==> src/rtl/cpu_pkg.sv <==
// cpu_pkg: shared widths, reset PC and fetch FSM encoding.
package cpu_pkg;
  localparam int ADDR_W = 8;
  localparam int INSTR_W = 32;
  localparam logic [7:0] RESET_PC = 8'h00;
  typedef logic [1:0] fetch_state_t;
  localparam fetch_state_t IDLE = 2'd0;
  localparam fetch_state_t RUN = 2'd1;
  localparam fetch_state_t HALTED = 2'd2;
endpackage

==> src/rtl/fetch_buf.sv <==
// fetch_buf: small FIFO of {pc, instr}; flush beats push, head reads zero when empty.
module fetch_buf #(
  parameter int DEPTH = 2,
  parameter int W = 40
) (
  input  logic         clk,
  input  logic         rst_n,
  input  logic         push,
  input  logic         pop,
  input  logic         flush,
  input  logic [W-1:0] din,
  output logic [W-1:0] dout,
  output logic         full,
  output logic         empty
);
  localparam int PW = $clog2(DEPTH);
  logic [W-1:0] mem_q [DEPTH];
  logic [W-1:0] mem_d [DEPTH];
  logic [PW-1:0] wr_q, wr_d, rd_q, rd_d;
  logic [PW:0] cnt_q, cnt_d;
  assign full = cnt_q == (PW+1)'(DEPTH);
  assign empty = cnt_q == '0;
  assign dout = empty ? '0 : mem_q[rd_q];
  always_comb begin
    mem_d = mem_q;
    wr_d = wr_q;
    rd_d = rd_q;
    cnt_d = cnt_q;
    if (flush) begin
      wr_d = '0;
      rd_d = '0;
      cnt_d = '0;
    end else begin
      if (push) mem_d[wr_q] = din;
      wr_d = push ? wr_q + 1'b1 : wr_q;
      rd_d = pop ? rd_q + 1'b1 : rd_q;
      cnt_d = cnt_q + (PW+1)'(push) - (PW+1)'(pop);
    end
  end
  always_ff @(posedge clk or negedge rst_n) begin
    if (!rst_n) begin
      for (int i = 0; i < DEPTH; i++) mem_q[i] <= '0;
      wr_q <= '0;
      rd_q <= '0;
      cnt_q <= '0;
    end else begin
      mem_q <= mem_d;
      wr_q <= wr_d;
      rd_q <= rd_d;
      cnt_q <= cnt_d;
    end
  end
endmodule

==> src/rtl/fetch_unit.sv <==
// fetch_unit: PC sequencer feeding a fetch buffer to decode, with redirect and halt.
// Defining FETCH_PERF_EN adds perf_fetched / perf_stall counters.
module fetch_unit #(
  parameter int ADDR_W = cpu_pkg::ADDR_W,
  parameter int INSTR_W = cpu_pkg::INSTR_W,
  parameter logic [ADDR_W-1:0] RESET_PC = ADDR_W'(cpu_pkg::RESET_PC),
  parameter int BUF_DEPTH = 2
) (
  input  logic               clk,
  input  logic               rst_n,
  input  logic               en,
  output logic [ADDR_W-1:0]  imem_addr,
  input  logic [INSTR_W-1:0] imem_instr,
  output logic               out_valid,
  input  logic               out_ready,
  output logic [INSTR_W-1:0] out_instr,
  output logic [ADDR_W-1:0]  out_pc,
  input  logic               redir_valid,
  input  logic [ADDR_W-1:0]  redir_pc,
  input  logic               halt_req,
  output logic               halted
`ifdef FETCH_PERF_EN
  ,
  output logic [31:0]        perf_fetched,
  output logic [31:0]        perf_stall
`endif
);
  cpu_pkg::fetch_state_t state_q, state_d;
  logic [ADDR_W-1:0] pc_q, pc_d;
  logic full, empty, push, pop, redir, run_ok;
  logic [ADDR_W+INSTR_W-1:0] head;
  assign imem_addr = pc_q;
  assign out_valid = !empty;
  assign {out_pc, out_instr} = head;
  assign halted = state_q == cpu_pkg::HALTED;
  assign pop = out_valid && out_ready;
  assign redir = redir_valid && state_q != cpu_pkg::IDLE;
  assign run_ok = state_q == cpu_pkg::RUN && !halt_req && !redir_valid;
  assign push = run_ok && (!full || pop);
  always_comb begin
    pc_d = redir ? redir_pc : push ? pc_q + 1'b1 : pc_q;
    state_d = (state_q == cpu_pkg::IDLE && en) || (state_q == cpu_pkg::HALTED && redir_valid) ? cpu_pkg::RUN :
              (state_q == cpu_pkg::RUN && halt_req) ? cpu_pkg::HALTED : state_q;
  end
  always_ff @(posedge clk or negedge rst_n) begin
    if (!rst_n) begin
      state_q <= cpu_pkg::IDLE;
      pc_q <= RESET_PC;
    end else begin
      state_q <= state_d;
      pc_q <= pc_d;
    end
  end
  fetch_buf #(.DEPTH(BUF_DEPTH), .W(ADDR_W + INSTR_W)) u_buf (
    .clk(clk),
    .rst_n(rst_n),
    .push(push),
    .pop(pop),
    .flush(redir),
    .din({pc_q, imem_instr}),
    .dout(head),
    .full(full),
    .empty(empty)
  );
`ifdef FETCH_PERF_EN
  logic [31:0] fetched_q, fetched_d, stall_q, stall_d;
  assign perf_fetched = fetched_q;
  assign perf_stall = stall_q;
  always_comb begin
    fetched_d = fetched_q + 32'(push);
    stall_d = stall_q + 32'(run_ok && full && !pop);
  end
  always_ff @(posedge clk or negedge rst_n) begin
    if (!rst_n) begin
      fetched_q <= '0;
      stall_q <= '0;
    end else begin
      fetched_q <= fetched_d;
      stall_q <= stall_d;
    end
  end
`endif
endmodule

==> config.mk <==
export PLATFORM = asap7
export DESIGN_NAME = fetch_unit
export DESIGN_NICKNAME = d
export VERILOG_FILES = /design/src/rtl/cpu_pkg.sv /design/src/rtl/fetch_buf.sv /design/src/rtl/fetch_unit.sv
export SDC_FILE = /design/constraint.sdc
export NUM_CORES = 1
export LEC_CHECK = 0
export ABC_AREA = 0
export BUFFER_PORTS_ARGS = -buffer_cell BUFx2_ASAP7_75t_R
export CAP_MARGIN = 20
export CORE_MARGIN = 1.2
export CORE_UTILIZATION = 52
export CORNER = TC
export DETAILED_ROUTE_END_ITERATION = 16
export GPL_TIMING_DRIVEN = 0
export PLACE_DENSITY = 0.75
export SYNTH_ARGS = -nofsm -noshare
export SYNTH_HDL_FRONTEND = slang
export SYNTH_HIERARCHICAL = 1
export SYNTH_MINIMUM_KEEP_SIZE = 0
export SYNTH_SLANG_ARGS = --single-unit
==> constraint.sdc <==
# times in ps, capacitances in fF
create_clock -name clk -period 360 [get_ports clk]
set_input_delay 18 -clock clk [delete_from_list [all_inputs] [get_ports clk]]
set_output_delay 18 -clock clk [all_outputs]
set_load 1 [all_outputs]
==> reports/qor.csv, run 1 <==
stage;metric;value;unit
timing;finalCritPeriodShare;0.960;
clock_tree;cts.clk_slew.worst_paths;26;ps
timing;hold_viol;0;
die;die_h;14.1;um
yosys;ys_ff_latch;94;
yosys;ys_types;31;
worst_hold_path;hold_path.class;input port to flip-flop;
die;initial_core_util;0.541;
timing;max_slew_margin;0.678;
die;die_w;14.1;um
yosys;synth-main-ff-cell;DFFASRHQNx1;
finish;postLayoutCellArea;94.0;sq um
finish;syn2layout_area_growth;31.2;%
timing;whs;5.02;ps
grt;grt_max_degree;39;
yosys;netlist_top_cells_count;DFFASRHQNx1 (94), NOR2x1 (79), INVx1 (60);
grt;grt_first_pass_wirelength;2510;um
clock_tree;clock_latency;65;ps
setup_path;crit_required;407;ps
finish;n_antenna_cell;0;
yosys;seq_area_frac_synth;0.498;
yosys;synth-async-reset-ratio;1.00;
timing;min_period;345;ps
route;route.m3.wl;773;um
finish;finish.utilization;0.710;
setup_path;critPathBufInv;5;
yosys;synth_top_area_share;0.498;
route;via_per_inst;6.29;
clock_tree;cts-buffers-inserted;9;
pwr;pwr-share-seq;0.392;
grt;grt_usage;0.0978;
timing;fmax;2890;MHz
die;ioPinCount;96;
clock_tree;ctsLongestPathBuffers;2;
placed_design;hpwlAfterDp;1060;um
pwr;ir_drop;0.00416;V
setup_path;cp_top_family;buffers and inverters;
setup_path;crit_chain;NAND2x1 > BUFx3 > INVx1 > OA21x2 > NOR2x1 > BUFx6f > AND3x2 > BUFx12f > BUFx3 > AO21x2;
placed_design;place_area;85.7;sq um
die;fp.dieArea;200;sq um
pwr;power_frac_comb;0.433;
grt;first_global_vias;5256;
yosys;avgSynthCellArea;0.146;sq um
route;wl_m2;521;um
setup_path;startpoint_type;flip-flop;
clock_tree;cts_num_sinks;94;
route;drc_errors;0;
pwr;power_leakage;80.2;nW
timing;worst_slew_pin_slew;103;ps
timing;rsz0062_at_grt;false;
die;core_region_area;132;sq um
pwr;switching_share;0.323;
yosys;yosys.area.top_type;DFFASRHQNx1;
setup_path;cp_slowest_cell;DFFASRHQNx1;
pwr;internal_power;0.000685;W
timing;setup_ws;14.5;ps
setup_path;slowest_delay;71;ps
yosys;synthCells;491;
clock_tree;htree_levels;3;
timing;setup_violations;0;
timing;skew;3.85;ps
setup_path;crit_path_end_kind;flip-flop;
placed_design;io_buffers;95;
placed_design;dpl_worst_slack;-27.6;ps
setup_path;crit_top_cell;BUFx3;
yosys;synth_area;71.6;sq um
finish;nNetsFinal;826;
route;vias;5460;
finish;drive_gt1_frac;0.439;
timing;slew_violations;0;
route;wl_m4;165;um
yosys;synth.area.top_cells;DFFASRHQNx1 (50%), NOR2x1 (9.6%), OA211x2 (6.7%);
grt;globalRouteOverflowTotal;0;
route;initialDrtViolationCount;98;
route;wl_per_cell;1.76;um
job;drv_cap;0;
status;status;finished, final reports clean;
placed_design;place.gp.congestion;0.561;
route;ant_nets;0;
pwr;switchingPower;0.000327;W
route;drt_wl_total;1530;um
setup_path;crit_path_max_fanout;14;
clock_tree;cts_tree;done;
die;rows;42;
pwr;total_power;0.00101;W
pwr;p_per_area;10800;nW/um^2
setup_path;path_class;flip-flop to flip-flop;
yosys;synth.most_common_cell;DFFASRHQNx1;
route;first_pass_iters;4;
yosys;yosysWarnings;33;
clock_tree;cts-root-buf;BUFx4;
pwr;power.share.clock;0.174;
setup_path;cp.arrival;393;ps
cell usage in the layout (no fill, tap or decap), types with 17 or more instances in the layout:
cell / netlist / layout
TIEHIx1: 2 / 94
AO21x1: 50 / 50
DFFASRHQNx1: 94 / 94
BUFx2: 10 / 193
NAND2x1: 47 / 47
AO21x2: 40 / 40
OA211x2: 41 / 41
INVx1: 60 / 60
NOR2x1: 79 / 79
BUFx3: 14 / 17
cells by family after synthesis:
group / Yosys count / synth area share
AO/OA/AOI/OAI: 144 / 0.206
buffers and inverters: 93 / 0.0914
flip-flops: 94 / 0.498
AND/OR/NAND/NOR: 152 / 0.191
other: 2 / 0.00122
XOR/XNOR: 6 / 0.0136
routing by layer:
metal	GRT usage	share of wire
M2	0.211	0.34
M7	0	0
M6	0	0
M3	0.202	0.51
M4	0.0288	0.11
M5	0.0381	0.044
layout make-up:
class,count,area [sq um]
sequential,94,35.6
tap,84,2.45
fill,718,38.3
multi-input combinational,302,29.3
clock buffer,15,1.69
buffer,31,3.86
tie,94,4.11
inverter,62,2.76
timing repair buffer,186,14.1
state kept, by name (all words and copies together), names as in the netlist:
name / cells
u_buf/rd_q: 1
u_buf/wr_q: 1
u_buf/cnt_q: 2
imem_addr: 8
state_q: 2
u_buf/mem_q: 80
repair_timing:
action | in CTS | in global routing
cloned | 0 | 0
hold buffers | 86 | 1
endpoints found under the setup margin | 81 | 72
resized for setup | 0 | 3
pin swaps | 1 | 0
setup buffers | 2 | 0
endpoints found under the hold margin | 97 | 1
power by group through the flow:
stage	logic, W	clock network (W)	registers, W
2_1_floorplan	0.000282	0	0.000403
3_3_place_gp	0.000412	0	0.000407
3_5_place_dp	0.000418	0	0.000407
4_1_cts	0.000440	0.000180	0.000397
5_1_grt	0.000464	0.000188	0.000400
6_report	0.000438	0.000176	0.000397
stage by stage:
stage               TNS [ps]  instances
floorplan                  0        583
global placement       -1594        762
detailed placement     -1953        764
CTS                        0        867
global route               0        868
finish                     0        868
worst reg2reg max path, stage delays in order, from the launching register on:
cell and delay, ps:
DFFASRHQNx1 71, NAND2x1 22, BUFx3 28, INVx1 15, OA21x2 33, NOR2x1 20, BUFx6f 27, AND3x2 35
BUFx12f 23, BUFx3 29, AO21x2 27
worst paths after layout:
check                                                  from                     endpoint  slack, ps  cells after the start
worst max-delay path               u_buf/cnt_q[1]$_DFF_PN0_  u_buf/mem_q[23]$_DFFE_PN0P_         15                     10
worst min-delay path                          imem_instr[9]  u_buf/mem_q[49]$_DFFE_PN0P_          5                      4
worst max register to register     u_buf/cnt_q[1]$_DFF_PN0_  u_buf/mem_q[23]$_DFFE_PN0P_         15                     10
worst min register to register  u_buf/mem_q[48]$_DFFE_PN0P_  u_buf/mem_q[48]$_DFFE_PN0P_         72                      2
max in group asynchronous                             rst_n  u_buf/mem_q[67]$_DFFE_PN0P_        293                      5
min in group asynchronous                             rst_n   u_buf/mem_q[2]$_DFFE_PN0P_         10                      5
No activity file was read; power rests on OpenSTA's default activity.
==> run 2: changes to the inputs <==
==> constraint.sdc (replaced) <==
# times in ps, capacitances in fF
create_clock -name clk -period 360 [get_ports clk]
set_input_delay 72 -clock clk [delete_from_list [all_inputs] [get_ports clk]]
set_output_delay 72 -clock clk [all_outputs]
set_load 1 [all_outputs]
==> run 2 against run 1 <==
Compared with the run above: routed wire length fell by 4.6%; worst hold slack better by 5.5 ps; global-route usage fell by 0.52 points; sequential share of layout area grew 2.7 points; critical path type unchanged.
==> reports/qor.csv, run 2 (synthesized netlist as in run 1, its figures left out) <==
stage;metric;value;unit;change
status;status;finished, final reports clean;;
timing;max_slew_margin;0.714;;+0.0355
route;ant_nets;0;;unchanged
clock_tree;cts_tree;done;;
route;drc_errors;0;;unchanged
timing;finalCritPeriodShare;0.962;;+0.00272
placed_design;io_buffers;95;;unchanged
route;wl_per_cell;1.87;um;+6.0%
grt;grt_max_degree;39;;unchanged
pwr;p_per_area;11400;nW/um^2;+5.6%
timing;rsz0062_at_grt;false;;
timing;min_period;346;ps;+0.978 ps
setup_path;path_class;flip-flop to flip-flop;;
clock_tree;htree_levels;3;;unchanged
route;first_pass_iters;4;;unchanged
grt;grt_usage;0.0926;;-0.00523
finish;final_common_cell;BUFx2;;
clock_tree;cts-root-buf;BUFx4;;
finish;layout_common_cells;BUFx2 (106), DFFASRHQNx1 (94), TIEHIx1 (94);;
pwr;ir_drop;0.00415;V;-0.19%
finish;drive_gt1_frac;0.369;;-0.0701
grt;grt_first_pass_wirelength;2370;um;-5.8%
setup_path;cp.arrival;395;ps;+2 ps
route;drt_wl_total;1460;um;-4.6%
timing;final.setup.tns;0;ps;unchanged
placed_design;hpwlAfterDp;1060;um;unchanged
clock_tree;clock_latency;65;ps;about the same
timing;hold_viol;0;;unchanged
timing;slew_violations;0;;unchanged
finish;largest_register;u_buf/mem_q;;
grt;first_global_vias;4872;;-7.3%
die;die_h;14.1;um;unchanged
grt;globalRouteOverflowTotal;0;;unchanged
timing;worst_slew_pin_slew;91.6;ps;-11.4 ps
finish;fillCellCount;733;;+2.1%
finish;nNetsFinal;739;;-11%
clock_tree;postCtsHoldBufs;0;;-100%
setup_path;startpoint_type;flip-flop;;
die;initial_core_util;0.541;;unchanged
job;drv_cap;0;;unchanged
pwr;power_leakage;74.1;nW;-7.6%
route;initialDrtViolationCount;101;;+3.1%
timing;setup_violations;0;;unchanged
route;via_per_inst;6.48;;+3.0%
route;vias;5060;;-7.3%
timing;skew;4.28;ps;+0.425 ps
finish;largest_register_ffs;80;;unchanged
die;fp.dieArea;200;sq um;unchanged
finish;syn2layout_area_growth;22.3;%;
placed_design;place.gp.congestion;0.561;;unchanged
die;ioPinCount;96;;unchanged
worst_hold_path;hold_path.class;input port to async pin;;
die;die_w;14.1;um;unchanged
die;core_region_area;132;sq um;unchanged
setup_path;crit_path_max_fanout;14;;unchanged
setup_path;crit_required;408;ps;about the same
clock_tree;cts_num_sinks;94;;unchanged
die;rows;42;;unchanged
timing;fmax;2890;MHz;-0.28%
clock_tree;cts.clk_slew.worst_paths;25;ps;about the same
clock_tree;ctsLongestPathBuffers;2;;unchanged
timing;whs;10.5;ps;+5.50 ps
setup_path;crit_path_end_kind;flip-flop;;
clock_tree;cts-buffers-inserted;9;;unchanged
finish;n_antenna_cell;0;;unchanged
[run 2: changes by cell type in the layout (fill, tap and decap cells not counted), sizes merged]
cell and change:
BUF -87
[run 2: power breakdown]
part,total (W),internal [W],switching [W]
Clock,0.000177,0.0000833,0.0000940
Sequential,0.000397,0.000353,0.0000436
Combinational,0.000422,0.000236,0.000186
[run 2: final cells by class]
| class | instances | area, sq um | share of cell area |
|---|---|---|---|
| flip-flops and latches | 94 | 35.6 | 0.407 |
| multi-input cells | 302 | 29.3 | 0.335 |
| repair buffers | 99 | 7.76 | 0.0885 |
| tie cells | 94 | 4.11 | 0.0469 |
| plain buffers | 31 | 3.86 | 0.0441 |
| inverters | 62 | 2.76 | 0.0315 |
| well taps | 84 | 2.45 | 0.0280 |
| clock buffers | 15 | 1.69 | 0.0193 |
[run 2: what timing repair did]
action,4_1_cts,5_1_grt
pin swaps,1,0
resized for setup,0,3
setup buffers,2,0
setup endpoints to repair,81,72
[run 2: per-layer routing]
layer | track usage | up-vias | wire, um
M2 | 0.205 | 2790 | 532
M6 | 0 | 0 | 0
M3 | 0.185 | 303 | 724
M5 | 0.0360 | 0 | 61
M4 | 0.0286 | 63 | 139
M7 | 0 | - | 0
M1 | - | 1904 | -
[run 2: worst paths after layout]
| check | from | to | slack (ps) | cells after the start |
|---|---|---|---|---|
| min in group clk | imem_instr[9] | u_buf/mem_q[49]$_DFFE_PN0P_ | 25 | 2 |
| min | rst_n | u_buf/mem_q[0]$_DFFE_PN0P_ | 11 | 1 |
| max in group asynchronous | rst_n | u_buf/mem_q[21]$_DFFE_PN0P_ | 266 | 2 |
| max reg2reg | u_buf/cnt_q[1]$_DFF_PN0_ | u_buf/mem_q[23]$_DFFE_PN0P_ | 14 | 10 |
| max | u_buf/cnt_q[1]$_DFF_PN0_ | u_buf/mem_q[23]$_DFFE_PN0P_ | 14 | 10 |
| min reg2reg | u_buf/mem_q[48]$_DFFE_PN0P_ | u_buf/mem_q[48]$_DFFE_PN0P_ | 72 | 2 |
[run 2: stage by stage]
stage,cell area (sq um),std cells,worst slack [ps],utilization,total power (W)
after floorplan,75.6,583,13.4,-,0.000685
after global placement,85.0,762,-22.3,0.643,0.000819
after detailed placement,85.7,764,-27.6,0.648,0.000825
after CTS,87.5,781,2.54,0.662,0.00100
after global routing,87.6,781,3.41,0.662,0.00104
final,87.6,781,13.5,0.662,0.000996
[run 2: critical path: stages, from the launching register on]
cell         delay [ps]
DFFASRHQNx1          70
NAND2x1              21
BUFx3                28
INVx1                14
OA21x2               33
NOR2x1               19
BUFx6f               27
AND3x2               34
BUFx12f              23
BUFx3                27
AO21x2               26
==> run 3: changes to the inputs <==
CORE_UTILIZATION = 57   (was 52)
PLACE_DENSITY = 0.78   (was 0.75)
clock period = 383 ps   (was 360 ps; I/O delays follow)
==> run 3 against run 2 <==
Compared with the run above: clock skew increased by 0.17 ps; critical path type unchanged; global-route usage increased by 0.56 points; sequential cell count unchanged; first-iteration DRC count decreased by 18%; clock-buffer cell count decreased by 2; non-clock buffer count unchanged; largest power group unchanged; critical endpoint is now u_buf/mem_q[18]$_DFFE_PN0P_.
==> reports/qor.csv, run 3 (synthesized netlist as in run 1, its figures left out) <==
stage;metric;value;unit;change
setup_path;crit_path_end_kind;flip-flop;;
placed_design;hpwlAfterDp;1040;um;-1.6%
pwr;power_leakage;73.9;nW;-0.32%
finish;fin_cells;776;;-0.64%
finish;drive_gt1_frac;0.369;;+0.000530
finish;postLayoutCellArea;87.4;sq um;-0.25%
timing;worst_slew_pin_slew;79.9;ps;-11.7 ps
placed_design;io_buffers;95;;unchanged
finish;largest_register_ffs;80;;unchanged
finish;n_antenna_cell;0;;unchanged
grt;first_global_vias;4908;;+0.74%
die;ioPinCount;96;;unchanged
timing;setup_violations;0;;unchanged
die;initial_core_util;0.596;;+0.0547
route;wl_m4;165;um;+19%
setup_path;crit_required;430;ps;+22 ps
clock_tree;cts-buffers-inserted;9;;unchanged
pwr;ir_drop;0.00581;V;+40%
route;via_per_inst;6.54;;+0.90%
clock_tree;ctsLongestPathBuffers;2;;unchanged
placed_design;place.gp.congestion;0.540;;-3.7%
die;die_w;13.6;um;-3.7%
pwr;p_per_area;10600;nW/um^2;-7.1%
route;route.m3.wl;701;um;-3.2%
finish;syn2layout_area_growth;22.0;%;
timing;max_slew_margin;0.750;;+0.0366
route;ant_nets;0;;unchanged
route;first_pass_iters;4;;unchanged
timing;slew_violations;0;;unchanged
grt;globalRouteOverflowTotal;0;;unchanged
grt;grt_first_pass_wirelength;2320;um;-1.9%
placed_design;place_area;85.7;sq um;unchanged
clock_tree;clock_latency;65;ps;about the same
setup_path;startpoint_type;flip-flop;;
die;fp.dieArea;185;sq um;-7.3%
setup_path;path_class;flip-flop to flip-flop;;
timing;setup_ws;14.1;ps;+0.619 ps
route;drt_wl_total;1430;um;-2.0%
timing;hold_viol;0;;unchanged
timing;rsz0062_at_grt;false;;
route;initialDrtViolationCount;83;;-18%
finish;final_common_cell;BUFx2;;
timing;min_period;369;ps;+22.4 ps
finish;finish.utilization;0.727;;+0.0651
route;wl_per_cell;1.84;um;-1.4%
timing;fmax;2710;MHz;-6.1%
route;vias;5073;;+0.26%
clock_tree;cts.clk_slew.worst_paths;25;ps;about the same
die;die_h;13.6;um;-3.7%
placed_design;dp_cells;760;;-0.52%
status;status;finished, final reports clean;;
worst_hold_path;hold_path.class;input port to async pin;;
finish;largest_register;u_buf/mem_q;;
timing;skew;4.45;ps;+0.173 ps
finish;nNetsFinal;739;;unchanged
clock_tree;cts-root-buf;BUFx4;;
clock_tree;htree_levels;3;;unchanged
route;wl_m2;494;um;-7.1%
job;drv_cap;0;;unchanged
clock_tree;cts_num_sinks;94;;unchanged
timing;finalCritPeriodShare;0.963;;about the same
route;drc_errors;0;;unchanged
die;core_region_area;120;sq um;-9.2%
clock_tree;cts_tree;done;;
setup_path;crit_path_max_fanout;14;;unchanged
placed_design;dpl_worst_slack;-5.33;ps;+22.3 ps
grt;grt_usage;0.0982;;+0.00557
grt;grt_max_degree;46;;+18%
setup_path;cp.arrival;416;ps;+22 ps
die;rows;40;;-4.8%
finish;layout_common_cells;BUFx2 (106), DFFASRHQNx1 (94), TIEHIx1 (94);;
run 3: cell count changes in the layout (fill, tap and decap cells not counted), sizes merged:
cell | previous run | this run
INV | 62 | 63
BUF | 145 | 143
run 3: cell type report:
class | instances | area (sq um)
timing repair buffer | 99 | 7.87
multi-input combinational | 302 | 29.4
clock inverter | 1 | 0.0729
clock buffer | 13 | 1.41
inverter | 62 | 2.76
tie | 94 | 4.11
sequential | 94 | 35.6
tap | 80 | 2.33
fill | 674 | 32.7
buffer | 31 | 3.79
run 3: routing by layer:
| metal | up-vias | track usage | share of wire |
|---|---|---|---|
| M7 | - | 0 | 0 |
| M6 | 0 | 0 | 0 |
| M5 | 0 | 0.0387 | 0.047 |
| M4 | 60 | 0.0313 | 0.12 |
| M3 | 371 | 0.196 | 0.49 |
| M2 | 2739 | 0.219 | 0.35 |
| M1 | 1903 | - | - |
run 3: per-stage QoR:
step / hold slack, ps / TNS, ps / power [W]
after global placement: 71.1 / 0 / 0.000769
after detailed placement: 71.2 / -202 / 0.000775
after CTS: 8.45 / 0 / 0.000926
final: 9.35 / 0 / 0.000924
after floorplan: 55.4 / 0 / 0.000644
after global routing: 5.83 / 0 / 0.000959
run 3: critical path, stage by stage, from the launching register on:
cell         delay (ps)
DFFASRHQNx1          74
NAND2x2              24
BUFx2                34
INVx1                16
OA21x2               33
NOR2x1               15
BUFx3                33
AND3x2               37
BUFx12f              23
BUFx3                28
AO21x2               26
run 3: power breakdown:
part	switching (W)	leakage, nW	internal [W]
clock	0.0000897	1.76	0.0000660
sequential	0.0000418	18.7	0.000332
combinational	0.000173	53.4	0.000221
total	0.000305	73.9	0.000619
run 3: final timing paths:
path                                     startpoint                          end  slack, ps  depth (start not counted)
min in group clk                      imem_instr[4]  u_buf/mem_q[44]$_DFFE_PN0P_         30                          2
min reg2reg                  state_q[1]$_DFFE_PN0P_       state_q[1]$_DFFE_PN0P_         71                          2
max in group asynchronous                     rst_n  u_buf/mem_q[19]$_DFFE_PN0P_        294                          2
min                                           rst_n   u_buf/mem_q[0]$_DFFE_PN0P_          9                          1
max reg2reg                u_buf/cnt_q[0]$_DFF_PN0_  u_buf/mem_q[18]$_DFFE_PN0P_         14                         10
max                        u_buf/cnt_q[0]$_DFF_PN0_  u_buf/mem_q[18]$_DFFE_PN0P_         14                         10
run 3: repair_timing:
action / in CTS / in global routing
hold buffers: 0 / 0
setup buffers: 1 / 1
resized for setup: 0 / 1
setup endpoints to repair: 72 / 68
